### src/rtl/lif_array.sv
// rtl/lif_array.sv - time-multiplexed array of leaky integrate-and-fire neurons
//
// Purpose: N_NEURONS neurons share one update datapath. Each accepted input
// event updates one neuron (leak, integrate, threshold, refractory) and the
// result is presented one cycle later in a single-entry output register.
//
// Ports:
//   clk        - clock, rising edge
//   rst_n      - synchronous reset, active HIGH despite the name
//   in_valid   - input event valid
//   in_ready   - input event accepted when in_valid & in_ready
//   in_idx     - target neuron index
//   in_current - unsigned input current
//   thr_wr     - threshold write strobe
//   thr_data   - new shared threshold
//   out_valid  - result valid
//   out_ready  - result consumed when out_valid & out_ready
//   out_idx    - neuron index of the result
//   out_spike  - neuron fired on this event
//   out_state  - membrane value after the update

module lif_array #(
    parameter int N_NEURONS   = 4,
    parameter int WIDTH       = 8,
    parameter int LEAK_SHIFT  = 1,
    parameter int REFRAC      = 2,
    parameter int RESET_MODE  = 0,
    parameter int THRESH_INIT = 200,
    parameter int IW          = (N_NEURONS > 1) ? $clog2(N_NEURONS) : 1
) (
    input  logic             clk,
    input  logic             rst_n,
    input  logic             in_valid,
    output logic             in_ready,
    input  logic [IW-1:0]    in_idx,
    input  logic [WIDTH-1:0] in_current,
    input  logic             thr_wr,
    input  logic [WIDTH-1:0] thr_data,
    output logic             out_valid,
    input  logic             out_ready,
    output logic [IW-1:0]    out_idx,
    output logic             out_spike,
    output logic [WIDTH-1:0] out_state
);

    localparam logic [IW:0]      N_LIM     = N_NEURONS[IW:0];
    localparam logic [3:0]       REFRAC_V  = REFRAC[3:0];
    localparam logic [WIDTH-1:0] THR_RST   = THRESH_INIT[WIDTH-1:0];
    localparam logic [WIDTH:0]   SAT_MAX   = {1'b0, {WIDTH{1'b1}}};

    logic [WIDTH-1:0] v_q [N_NEURONS];
    logic [3:0]       r_q [N_NEURONS];
    logic [WIDTH-1:0] thr_q;

    logic             out_valid_q;
    logic [IW-1:0]    out_idx_q;
    logic             out_spike_q;
    logic [WIDTH-1:0] out_state_q;

    logic             accept;
    logic             idx_ok;
    logic             upd_en;
    logic [WIDTH-1:0] cur_v;
    logic [3:0]       cur_r;
    logic [WIDTH-1:0] leak;
    logic [WIDTH:0]   sum_raw;
    logic [WIDTH-1:0] sum_sat;
    logic             spike_d;
    logic [WIDTH-1:0] v_d;
    logic [3:0]       r_d;

    assign in_ready = !out_valid_q || out_ready;
    assign accept   = in_valid && in_ready;
    // Out-of-range indices are swallowed: consumed but no update, no result.
    assign idx_ok   = ({1'b0, in_idx} < N_LIM);
    assign upd_en   = accept && idx_ok;

    always_comb begin
        cur_v   = '0;
        cur_r   = '0;
        leak    = '0;
        sum_raw = '0;
        sum_sat = '0;
        spike_d = 1'b0;
        v_d     = '0;
        r_d     = '0;
        if (idx_ok) begin
            cur_v = v_q[in_idx];
            cur_r = r_q[in_idx];
        end
        // A shift of zero means "no leak", not "leak everything".
        if (LEAK_SHIFT != 0) begin
            leak = cur_v >> LEAK_SHIFT;
        end
        sum_raw = {1'b0, cur_v - leak} + {1'b0, in_current};
        sum_sat = (sum_raw > SAT_MAX) ? {WIDTH{1'b1}} : sum_raw[WIDTH-1:0];
        if (cur_r != 4'd0) begin
            // Refractory: event only counts down, membrane frozen.
            r_d = cur_r - 4'd1;
            v_d = cur_v;
        end else if (sum_sat >= thr_q) begin
            spike_d = 1'b1;
            r_d     = REFRAC_V;
            v_d     = (RESET_MODE == 1) ? (sum_sat - thr_q) : '0;
        end else begin
            v_d = sum_sat;
        end
    end

    always_ff @(posedge clk) begin
        for (int i = 0; i < N_NEURONS; i++) begin
            if (rst_n) begin
                v_q[i] <= '0;
                r_q[i] <= '0;
            end else if (upd_en && ({1'b0, in_idx} == (IW+1)'(i))) begin
                v_q[i] <= v_d;
                r_q[i] <= r_d;
            end
        end
    end

    // The datapath reads thr_q before this edge, so a same-cycle event sees the old value.
    always_ff @(posedge clk) begin
        if (rst_n) begin
            thr_q <= THR_RST;
        end else if (thr_wr) begin
            thr_q <= thr_data;
        end
    end

    always_ff @(posedge clk) begin
        if (rst_n) begin
            out_valid_q <= 1'b0;
            out_idx_q   <= '0;
            out_spike_q <= 1'b0;
            out_state_q <= '0;
        end else if (in_ready) begin
            out_valid_q <= upd_en;
            if (upd_en) begin
                out_idx_q   <= in_idx;
                out_spike_q <= spike_d;
                out_state_q <= v_d;
            end
        end
    end

    assign out_valid = out_valid_q;
    assign out_idx   = out_idx_q;
    assign out_spike = out_spike_q;
    assign out_state = out_state_q;

endmodule

### config.mk
export PLATFORM = asap7
export DESIGN_NAME = lif_array
export DESIGN_NICKNAME = d
export VERILOG_FILES = /design/src/rtl/lif_array.sv
export SDC_FILE = /design/constraint.sdc
export NUM_CORES = 1
export LEC_CHECK = 0
export BUFFER_PORTS_ARGS = -buffer_cell BUFx2_ASAP7_75t_R
export CAP_MARGIN = 20
export CORE_MARGIN = 1
export CORE_UTILIZATION = 55
export CORNER = TC
export CTS_CLUSTER_DIAMETER = 5
export DETAILED_ROUTE_END_ITERATION = 10
export PLACE_DENSITY = 0.76
export SYNTH_ARGS = -nofsm -noshare
export SYNTH_HDL_FRONTEND = slang
export SYNTH_SLANG_ARGS = --single-unit
### constraint.sdc
# times in ps, capacitances in fF
create_clock -name clk -period 975 [get_ports clk]
set_input_delay 48.75 -clock clk [delete_from_list [all_inputs] [get_ports clk]]
set_output_delay 48.75 -clock clk [all_outputs]
set_load 2 [all_outputs]
== Yosys cells after proc, flatten, opt, wreduce, memory -nomap -nowiden ==
Memories as Yosys holds them, arrays and structs flattened.
Cells that the tools add are included.
W data, S select, Z words.
Storage, ports and cells
  bits of input ports: 23
  word-level logic and storage cells: 62
  output and inout port bits: 13
  flip-flop bits (word level): 20
  bits in writable memories: 48
  memories kept: 2
Memories
  v_q: depth 4, bits a word 8, rd ports 1, clocked after memory_dff 0, wr ports 4, RTL line 51  | logic [WIDTH-1:0] v_q [N_NEURONS];
  r_q: depth 4, bits a word 4, rd ports 1, clocked after memory_dff 0, wr ports 4, RTL line 52  | logic [3:0] r_q [N_NEURONS];
Operators by class
  $add $sub $neg: 3
  bitwise gates (word level): 8
  reduce and logical (&&, ||, !) cells: 10
  equality and inequality tests: 3
  mux-type cells: 29
  $lt $le $gt $ge: 2
Operator list (number)
  $mux W8: 7
  $mux W4: 5
  $mux W1: 16
  $add A8 B8 Y9: 1
  $gt A9 B8 Y1 const B: 1
  $ge A8 B8 Y1: 1
  $or A1 B1 Y1: 8
  $sub A8 B7 Y8: 1
  $logic_and A1 B1 Y1: 5
  $eq A2 B2 Y1 const B: 2
  $reduce_bool A4 Y1: 1
  $sub A4 B1 Y4 const B: 1
  $eq A2 B1 Y1 const B: 1
  $logic_not A2 Y1: 1
  $mux W2: 1
  $reduce_and A2 Y1: 1
  $logic_not A1 Y1: 1
  $logic_or A1 B1 Y1: 1

== Depth between registers and ports, before layout ==
Gate-level depths: netlist of run 1.
An unclocked memory read counts as a cell.
  depth after elaboration: 9
  gate-level depth with buffers: 25
  mapped depth without buffers: 22

== Worst setup path after synthesis of run 1 ==
Ideal clock, no wire load.
  path type: in2reg
  start: input port in_idx[0]
  end: register out_state_q[7], in the netlist out_state[7]
  stages: 24
  slack: 300.9 ps
  required time: 968.7 ps
  path buffers: 5
  setup time: 6.3 ps
  arrival time: 667.7 ps
  cell sequence: BUFx6f > BUFx12f > OA211x2 > OA222x2 > BUFx6f > OR2x2 > FAx1 > INVx1 > FAx1 > FAx1 > INVx1 > AO33x2 > OA21x2 > BUFx6f > FAx1 > INVx1 > AOI211x1 > XNOR2x2 > AO21x1 > AO211x2 > AO21x1 > AO21x2 > BUFx4f > AO32x1
On the way
  word-level cells in the longest chain between the ends: 8
  elaborated cells between the ends (all ways): 10
  classes of those cells: add/sub (2); order compare (2); mux (3); reduce/logical (1); memory (2)
RTL lines
  start, declared: RTL line 35  | input logic [IW-1:0] in_idx,
  $mem_v2 Z4 W8
  $sub A8 B7 Y8: RTL line 95  | sum_raw = {1'b0, cur_v - leak} + {1'b0, in_current};
  $add A8 B8 Y9: RTL line 95
  $gt A9 B8 Y1: RTL line 96  | sum_sat = (sum_raw > SAT_MAX) ? {WIDTH{1'b1}} : sum_raw[WIDTH-1:0];
  $mux W8: RTL line 96
  $ge A8 B8 Y1: RTL line 101  | end else if (sum_sat >= thr_q) begin
  $mux W8: RTL line 101
  $mux W8 *: RTL line 97  | if (cur_r != 4'd0) begin
  end signal, assigned: RTL line 142  | out_state_q <= v_d;
  end, declared: RTL line 58  | logic [WIDTH-1:0] out_state_q;
Every way passes the cells marked *; elsewhere a longest branch is shown, timed or not.
A chain may end at the register's enable or synchronous reset.

==> results of run 1 <==
[worst paths after layout]
path / from / end / slack (ps) / cells after the start
setup / recovery: in_idx[0] / v_q[2][7]$_SDFFCE_PN0P_ / 231 / 21
setup reg to reg: v_q[3][0]$_SDFFCE_PN0P_ / v_q[2][7]$_SDFFCE_PN0P_ / 254 / 21
hold reg to reg: r_q[2][2]$_SDFFCE_PN0P_ / r_q[2][2]$_SDFFCE_PN0P_ / 50 / 1
hold / removal: in_valid / out_valid$_SDFFE_PP0P_ / 6 / 3
[cells in the mapped netlist, types with 2 or more instances]
library cell and count:
OA22x2 4, NAND2x1 40, INVx1 64, DFFHQNx1 68, FAx1 5, AOI21x1 7
MAJx2 3, OR2x2 17, OAI21x1 7, OAI22x1 7, AO21x1 25, AOI211x1 6
BUFx6f 5, AND3x1 8, NAND3x1 2, BUFx3 2, AO21x2 2, AO211x2 5
OA222x2 2, AOI221x1 2, AND2x2 16, XNOR2x2 4, BUFx2 11, OA21x2 18
AO32x1 46, XOR2x2 3, OR3x1 6, NOR2x1 7, BUFx4f 4, OA211x2 22
[per-layer routing]
layer | global-route usage (%) | up-vias | share of wire, % | wire length [µm]
M7 | 0 | - | 0 | 0
M6 | 0 | 0 | 0 | 0
M5 | 3.45 | 0 | 3.6 | 38
M4 | 1.85 | 39 | 7.8 | 83
M3 | 19.4 | 218 | 52 | 552
M2 | 19.8 | 2171 | 37 | 393
M1 | - | 1552 | - | -
[power by group through the flow]
stage	combinational (mW)	clock (mW)	sequential (mW)
6_report	0.0536	0.0495	0.0910
5_1_grt	0.0561	0.0524	0.0912
4_1_cts	0.0534	0.0497	0.0910
3_5_place_dp	0.0532	0	0.0947
3_3_place_gp	0.0529	0	0.0946
2_1_floorplan	0.0473	0	0.0943
[through the flow]
step	hold WS, ps	cell area, µm²	power (mW)
floorplan	49.3	55.2	0.142
global placement	51.1	57.4	0.147
detailed placement	51.6	57.4	0.148
CTS	4.65	58.8	0.194
global route	2.55	58.8	0.200
finish	5.94	58.8	0.194
[critical path, delay by kind of cell]
kind / cells / cell delay (ps)
compound gates: 10 / 383
xor+xnor: 1 / 43
fa+ha+maj: 4 / 112
buf+inv: 4 / 138
simple gates: 2 / 52
[registers in the layout (all words and copies together) (netlist names)]
name	count
out_idx	2
thr_q	8
out_valid	1
out_spike	1
v_q	32
out_state	8
r_q	16
[cells by family (layout without fill, tap and decap cells)]
family	Yosys count	in the layout	share of synthesized area [%]
and+or+nand+nor	98	98	16.0
xor gates and xnor gates	7	7	2.03
AOI/OAI and AO/OA	155	155	33.8
DFF	68	68	35.9
adders and majority gates	8	8	2.56
buffers and inverters	89	117	9.72
[layout make-up]
| class | count | area [µm²] |
|---|---|---|
| Fill cell | 543 | 38.3 |
| Multi-Input combinational cell | 268 | 30.0 |
| Sequential cell | 68 | 19.8 |
| Inverter | 66 | 2.93 |
| Timing Repair Buffer | 35 | 2.55 |
| Tap cell | 72 | 2.10 |
| Clock buffer | 16 | 1.43 |
==> impl_metrics.env, run 1 <==
export IMPL_status="finished, final reports clean"
export IMPL_overflow=0
export IMPL_cts_sinks=68
export IMPL_dominantRegCellSynth="DFFHQNx1"
export IMPL_diodes=0
export IMPL_synthesis_area_um2=55.2
export IMPL_period_needed_ps=744
export IMPL_drv_slew=0
export IMPL_finalSetupViolCount=0
export IMPL_ant_nets=0
export IMPL_setup_slack_ps=231
export IMPL_root_buffer="BUFx2"
export IMPL_grt_pass1_wl_um=1740
export IMPL_final_core_util_pct=60.6
export IMPL_synth_area_top_cells="DFFHQNx1 (36%), AO32x1 (9.7%), NAND2x1 (6.3%), INVx1 (5.1%), OA211x2 (4.6%)"
export IMPL_internal_power_mw=0.134
export IMPL_rsz0062_at_grt="false"
export IMPL_clk_pin_slew_worst_paths_ps=32
export IMPL_clk_latency_ps=64
export IMPL_crit_path_start_kind="primary input"
export IMPL_yosysTopAreaCellShare_pct=35.9
export IMPL_drc=0
export IMPL_avgSynthCellArea_um2=0.130
export IMPL_crit_chain="BUFx2, OA211x2, OA222x2, OR2x2, FAx1, INVx1, FAx1, FAx1, INVx1, AOI211x1, NOR3x1, OA21x2, FAx1, INVx1, AOI211x1, XNOR2x2, AO21x1, AO211x2, AO21x1, AO21x2, AO32x1"
export IMPL_max_stage_delay_ps=83
export IMPL_arrival_ps=801
export IMPL_finalCritPeriodShare_pct=76.3
export IMPL_die_w_um=12.0
export IMPL_cts_max_path_buffers=2
export IMPL_hpwl_um=778
export IMPL_numCtsBuffers=9
export IMPL_initial_core_util_pct=56.8
export IMPL_crit_path_frequent_cell="FAx1"
export IMPL_p_comb_share_pct=27.6
export IMPL_slew_limit_headroom_pct=43.2
export IMPL_io_pins=36
export IMPL_critPathRequiredTime_ps=1032
export IMPL_rows=36
export IMPL_dieArea_um2=144
export IMPL_max_cap_violations=0
export IMPL_crit_slowest_cell="BUFx2"
export IMPL_portBuffers=35
export IMPL_clock_skew_final_ps=5.83
export IMPL_cts_hold_buffers=0
export IMPL_cts_resized=0
export IMPL_worstSetupEndpointType="flip-flop"
export IMPL_synth_distinct_cells=37
export IMPL_routed_wl_um=1070
export IMPL_grt_usage_pct=9.18
export IMPL_pre_cts_slack_ps=180
export IMPL_area_growth_syn_to_layout_pct=6.60
export IMPL_drtIter0Drc=106
export IMPL_swShare_pct=31.1
export IMPL_hold_viol=0
export IMPL_layout_common_cells="DFFHQNx1 (68), INVx1 (64), BUFx2 (47), AO32x1 (46), NAND2x1 (40)"
export IMPL_synth_top_area_cell="DFFHQNx1"
export IMPL_synth_nets=453
export IMPL_yosysSeqAreaShare_pct=35.9
export IMPL_cts_tree="done"
export IMPL_power_frac_clock_pct=25.5
export IMPL_post_drt_wl_per_cell_um=2.03
export IMPL_hp_class="primary input to flip-flop"
export IMPL_drive_gt1_share_pct=33.1
export IMPL_postCtsSetupBuffers=0
export IMPL_drtPass1Iterations=4
export IMPL_synth_seq_cells=68
export IMPL_vias_per_cell=7.58
export IMPL_async_reset_ff_share_pct=0
export IMPL_worst_pin_slew_ps=182
export IMPL_grt_max_degree=45
export IMPL_powerDensity_mw_per_mm2=3300
export IMPL_worstPathMaxFanout=44
export IMPL_finalSetupTns_ps=0
export IMPL_syn_inst=425
export IMPL_p_switching_mw=0.0604
export IMPL_max_freq_ghz=1.34
export IMPL_num_vias=3980
export IMPL_ir_worst_vdd_mv=0.986
export IMPL_dp_cells=509
export IMPL_core_um2=97.1
export IMPL_power_leakage_nw=46.7
export IMPL_nets=476
export IMPL_ys_warn_count=1
export IMPL_final_common_cell="DFFHQNx1"
export IMPL_gp_congestion=0.539
export IMPL_grt_pass1_vias=3773
export IMPL_stdcell_count=525
export IMPL_pwr_share_seq_pct=46.9
export IMPL_critical_path_class="primary input to flip-flop"
export IMPL_htreeDepth=3
export IMPL_die_h_um=12.0
Note: power is estimated with default switching activity, not from simulation.
==> run 2, diff against run 1 <==
Clock period 975 ps to 708 ps, I/O delays scaled along.
==> run 2 against run 1 <==
  * Routed wire length down 0.84%
  * Worst hold slack better by 2.4 ps
  * Sequential power up 37%
  * Register-to-register slack worse by 220 ps
  * Clock power up 31%
  * Total power up 37%
  * Combinational power up 41%
  * Critical path depth up 1
  * Critical endpoint unchanged
  * Largest power group unchanged
==> impl_metrics.env, run 2 (synthesis results as in run 1) <==
export IMPL_status="finished, final reports clean"
export IMPL_overflow=0
export IMPL_drtPass1Iterations=4
export IMPL_num_vias=3987
export IMPL_grt_pass1_vias=3646
export IMPL_max_cap_violations=0
export IMPL_max_stage_delay_ps=64
export IMPL_numCtsBuffers=9
export IMPL_clk_latency_ps=66
export IMPL_rsz0062_at_grt="false"
export IMPL_ir_worst_vdd_mv=1.25
export IMPL_grt_usage_pct=9.13
export IMPL_layout_common_cells="DFFHQNx1 (68), INVx1 (64), BUFx2 (52), AO32x1 (46), NAND2x1 (40)"
export IMPL_cts_max_path_buffers=2
export IMPL_worstPathMaxFanout=17
export IMPL_clock_skew_final_ps=5.33
export IMPL_final_core_util_pct=61.8
export IMPL_nets=492
export IMPL_core_um2=97.1
export IMPL_r2r_slack_ps=33
export IMPL_drtIter0Drc=108
export IMPL_ff2ff_path_depth=22
export IMPL_critPathRequiredTime_ps=770
export IMPL_grt_max_degree=35
export IMPL_m4WireLength_um=86
export IMPL_hold_viol=0
export IMPL_critical_path_class="flip-flop to flip-flop"
export IMPL_drv_slew=0
export IMPL_crit_path_start_kind="flip-flop"
export IMPL_crit_path_frequent_cell="FAx1"
export IMPL_gp_congestion=0.547
export IMPL_hp_class="primary input to flip-flop"
export IMPL_crit_chain="NAND2x1, OA211x2, OR2x2, XOR2x2, NAND2x1, FAx1, INVx1, FAx1, FAx1, INVx1, AOI211x1, NOR3x1, OA21x2, FAx1, INVx1, AOI211x1, XNOR2x2, AO21x1, AO211x2, AO21x1, AO21x2, AO32x1"
export IMPL_root_buffer="BUFx2"
export IMPL_reg_top3="v_q x32, r_q x16"
export IMPL_drc=0
export IMPL_largest_reg_flops=32
export IMPL_min_from="thr_data[6]"
export IMPL_max_freq_ghz=1.48
export IMPL_pre_cts_slack_ps=-0.150
export IMPL_clk_pin_slew_worst_paths_ps=33
export IMPL_r2r_end="v_q[2][7]$_SDFFCE_PN0P_"
export IMPL_crit_slowest_cell="DFFHQNx1"
export IMPL_worstSetupEndpointType="flip-flop"
export IMPL_vias_per_cell=7.38
export IMPL_worst_pin_slew_ps=159
export IMPL_cts_tree="done"
export IMPL_portBuffers=35
export IMPL_hold_path_depth=3
export IMPL_routedLengthm2_um=398
export IMPL_grt_pass1_wl_um=1720
export IMPL_finalCritPeriodShare_pct=95.3
export IMPL_die_w_um=12.0
export IMPL_setup_slack_ps=33.4
export IMPL_route_m3_wl_um=541
export IMPL_powerDensity_mw_per_mm2=4430
export IMPL_routed_wl_um=1060
export IMPL_drive_gt1_share_pct=35.3
export IMPL_largest_register="v_q"
export IMPL_arrival_ps=737
export IMPL_hold_path_endpoint="thr_q[6]$_SDFFE_PP1P_"
export IMPL_die_h_um=12.0
export IMPL_area_growth_syn_to_layout_pct=8.74
export IMPL_final_common_cell="DFFHQNx1"
export IMPL_period_needed_ps=675
export IMPL_diodes=0
export IMPL_rows=36
export IMPL_ant_nets=0
export IMPL_cts_sinks=68
export IMPL_slew_limit_headroom_pct=50.2
export IMPL_hpwl_um=782
export IMPL_dieArea_um2=144
export IMPL_finalSetupViolCount=0
export IMPL_power_leakage_nw=48.1
export IMPL_rr_startpoint="v_q[1][0]$_SDFFCE_PN0P_"
export IMPL_post_drt_wl_per_cell_um=1.96
export IMPL_io_pins=36
export IMPL_htreeDepth=3
export IMPL_initial_core_util_pct=56.8
## run 2: cell types whose count changed in the layout (fill, tap and decap cells not counted)
cell,delta
INVx3,+2
INVx5,+1
BUFx3,+8
AO21x2,+1
BUFx4f,-2
BUFx2,+5
## run 2: worst max-delay path by stage
stage / startpoint / end / slack [ps] / cells past startpoint
final: v_q[1][0]$_SDFFCE_PN0P_ / v_q[2][7]$_SDFFCE_PN0P_ / 33 / 22
after global routing: v_q[1][0]$_SDFFCE_PN0P_ / v_q[0][7]$_SDFFCE_PN0P_ / 7 / 22
after CTS: v_q[1][0]$_SDFFCE_PN0P_ / v_q[2][3]$_SDFFCE_PN0P_ / 16 / 21
after detailed placement: in_idx[1] / v_q[2][3]$_SDFFCE_PN0P_ / -0.2 / 22
after global placement: in_idx[1] / out_state[3]$_SDFFE_PP0P_ / 8 / 21
after floorplan: in_idx[0] / out_state[7]$_SDFFE_PP0P_ / 47 / 24
## run 2: final cells by class
type	instances	area, µm²
clock buffer	12	1.05
timing repair buffer	50	3.76
multi-input combinational	269	30.1
inverter	66	2.93
sequential	68	19.8
tap	72	2.10
clock inverter	3	0.248
fill	518	37.1
## run 2: timing repair
action / 4_1_cts / 5_1_grt
hold buffers: 7 / 0
hold endpoints to repair: 6 / 0
resized for setup: 0 / 1
setup endpoints to repair: 0 / 34
setup buffers: 0 / 0
## run 2: power by group
group	leakage (nW)	internal [mW]	switching, mW
clock	1.41	0.0246	0.0402
combinational	31.7	0.0332	0.0426
sequential	15.1	0.122	0.00328
## run 2: routing by layer
layer	global-route usage [%]	share of wire, %
M6	0	0
M7	0	0
M2	20.0	38
M4	2.69	8.1
M5	3.20	3.1
M3	18.6	51
## run 2: metrics by stage
stage	TNS (ps)	power (mW)	hold WS [ps]	instances	area, µm²
final	0	0.266	8.34	540	60.0
after global placement	0	0.204	50.8	517	58.1
after floorplan	0	0.195	40.5	425	55.2
after global routing	0	0.275	1.65	540	60.0
after CTS	0	0.266	6.15	539	59.9
after detailed placement	-0.150	0.204	51.3	517	58.1
## run 2: critical path: cells and delay by family, from the launching register on
| family | cells | cell delay (ps) |
|---|---|---|
| adder cells (fa/ha/maj) | 4 | 114 |
| AND/OR/NAND/NOR | 4 | 74 |
| XOR/XNOR | 2 | 71 |
| flip-flops | 1 | 64 |
| buffers and inverters | 3 | 58 |
| AO/OA/AOI/OAI | 9 | 289 |
==> run 3, diff against run 2 <==
Settings changed: CORE_UTILIZATION 55 to 60, PLACE_DENSITY 0.76 to 0.82.
==> run 3 against run 2 <==
  * Die area down 7.0%
  * Utilization up 4.6 points
  * Sequential share of layout area unchanged
  * Routed wire length up 0.85%
==> impl_metrics.env, run 3 (synthesis results as in run 1) <==
export IMPL_gp_congestion=0.555
export IMPL_drtPass1Iterations=4
export IMPL_area_growth_syn_to_layout_pct=8.74
export IMPL_max_cap_violations=0
export IMPL_final_common_cell="DFFHQNx1"
export IMPL_max_freq_ghz=1.47
export IMPL_multiInputGateArea_um2=30.1
export IMPL_setup_slack_ps=26.3
export IMPL_die_h_um=11.6
export IMPL_grt_pass1_vias=3806
export IMPL_dieArea_um2=134
export IMPL_status="finished, final reports clean"
export IMPL_numCtsBuffers=9
export IMPL_io_pins=36
export IMPL_diodes=0
export IMPL_clock_skew_final_ps=6.60
export IMPL_worstPathMaxFanout=17
export IMPL_powerDensity_mw_per_mm2=4450
export IMPL_drc=0
export IMPL_largest_reg_flops=32
export IMPL_period_needed_ps=682
export IMPL_pre_cts_slack_ps=-0.0131
export IMPL_cts_sinks=68
export IMPL_grt_max_degree=35
export IMPL_post_drt_wl_per_cell_um=1.98
export IMPL_crit_path_start_kind="flip-flop"
export IMPL_largest_register="v_q"
export IMPL_worst_pin_slew_ps=157
export IMPL_vias_per_cell=7.64
export IMPL_clk_latency_ps=64
export IMPL_slew_limit_headroom_pct=50.8
export IMPL_num_vias=4117
export IMPL_core_um2=90.3
export IMPL_finalSetupViolCount=0
export IMPL_rows=35
export IMPL_drv_slew=0
export IMPL_grt_usage_pct=9.76
export IMPL_ant_nets=0
export IMPL_ir_worst_vdd_mv=1.41
export IMPL_drtIter0Drc=140
export IMPL_htreeDepth=3
export IMPL_finalCritPeriodShare_pct=96.3
export IMPL_hold_viol=0
export IMPL_crit_path_frequent_cell="FAx1"
export IMPL_crit_chain="NAND2x1, OA211x2, OR2x2, XOR2x2, NAND2x1, FAx1, INVx1, FAx1, FAx1, INVx1, AO33x2, OA21x2, FAx1, INVx1, AOI211x1, XNOR2x2, AO21x1, AO211x2, AO21x1, AO21x2, AO32x1"
export IMPL_routed_wl_um=1070
export IMPL_p_total_mw=0.267
export IMPL_die_w_um=11.6
export IMPL_arrival_ps=742
export IMPL_register_area_um2=19.8
export IMPL_reg_top3="v_q x32, r_q x16"
export IMPL_critical_path_class="flip-flop to flip-flop"
export IMPL_nets=492
export IMPL_crit_slowest_cell="DFFHQNx1"
export IMPL_portBuffers=35
export IMPL_layout_common_cells="DFFHQNx1 (68), INVx1 (64), BUFx2 (52), AO32x1 (46), NAND2x1 (40)"
export IMPL_worstSetupEndpointType="flip-flop"
export IMPL_critPathRequiredTime_ps=768
export IMPL_drive_gt1_share_pct=35.4
export IMPL_cts_tree="done"
export IMPL_overflow=0
export IMPL_clk_pin_slew_worst_paths_ps=36
export IMPL_cts_max_path_buffers=2
export IMPL_nFillCells=467
export IMPL_max_stage_delay_ps=63
export IMPL_postCtsSetupBuffers=0
export IMPL_rsz0062_at_grt="false"
export IMPL_hp_class="primary input to flip-flop"
export IMPL_initial_core_util_pct=61.1
export IMPL_grt_pass1_wl_um=1730
export IMPL_root_buffer="BUFx2"
export IMPL_hpwl_um=777
export IMPL_power_leakage_nw=48.2
==> run 3: cell types whose count changed in the layout (fill, tap and decap cells not counted) <==
| cell | change |
|---|---|
| INVx3 | +1 |
| INVx5 | +1 |
| BUFx4f | -1 |
==> run 3: routing by layer <==
metal  track usage (%)  vias to the layer above  routed length, µm
M7                   0                        -                  0
M6                   0                        0                  0
M5                2.92                        0                 31
M4                2.14                       37                117
M3                20.1                      282                535
M2                22.3                     2212                384
M1                   -                     1586                  -
==> run 3: layout make-up <==
class / instances / area share, %
well taps: 70 / 3.40
clock buffers: 11 / 1.55
clock inverters: 5 / 0.704
inverters: 66 / 4.88
multi-input cells: 269 / 50.2
flip-flops and latches: 68 / 33.0
repair buffers: 50 / 6.27
==> run 3: critical path: cells and delay by family (launching register included) <==
family          cells  cell delay, ps
compound gates      9             320
xor+xnor            2              74
fa+ha+maj           4             106
buf+inv             3              52
flops               1              63
simple gates        3              56
==> run 3: path summary, 6_finish.rpt <==
kind	cells after the start	slack, ps	endpoint	from
max	21	26	out_state[2]$_SDFFE_PP0P_	v_q[1][0]$_SDFFCE_PN0P_
min	3	7	thr_q[6]$_SDFFE_PP1P_	thr_data[6]
max reg2reg	21	26	out_state[2]$_SDFFE_PP0P_	v_q[1][0]$_SDFFCE_PN0P_
min reg2reg	1	50	r_q[2][2]$_SDFFCE_PN0P_	r_q[2][2]$_SDFFCE_PN0P_
==> run 3: repair_timing <==
item / 4_1_cts / 5_1_grt
resized for setup: 0 / 1
endpoints found under the hold margin: 6 / 0
hold buffers: 7 / 0
setup endpoints to repair: 0 / 34
==> run 3: per-stage QoR <==
| stage | util (%) | TNS (ps) | std cells | hold slack, ps | cell area [µm²] |
|---|---|---|---|---|---|
| 6_report | 66.5 | 0 | 539 | 7.17 | 60.0 |
| 5_1_grt | 66.5 | 0 | 539 | 2.99 | 60.0 |
| 4_1_cts | 66.3 | 0 | 538 | 6.22 | 59.9 |
| 3_5_place_dp | 64.3 | -0.0131 | 515 | 50.8 | 58.1 |
| 3_3_place_gp | 64.3 | 0 | 515 | 50.8 | 58.1 |
| 2_1_floorplan | - | 0 | 425 | 40.5 | 55.2 |
==> run 3: power breakdown <==
group | total (mW) | switching, mW | internal (mW)
logic | 0.0763 | 0.0430 | 0.0333
clock network | 0.0658 | 0.0423 | 0.0235
registers | 0.125 | 0.00332 | 0.122
total | 0.267 | 0.0885 | 0.179
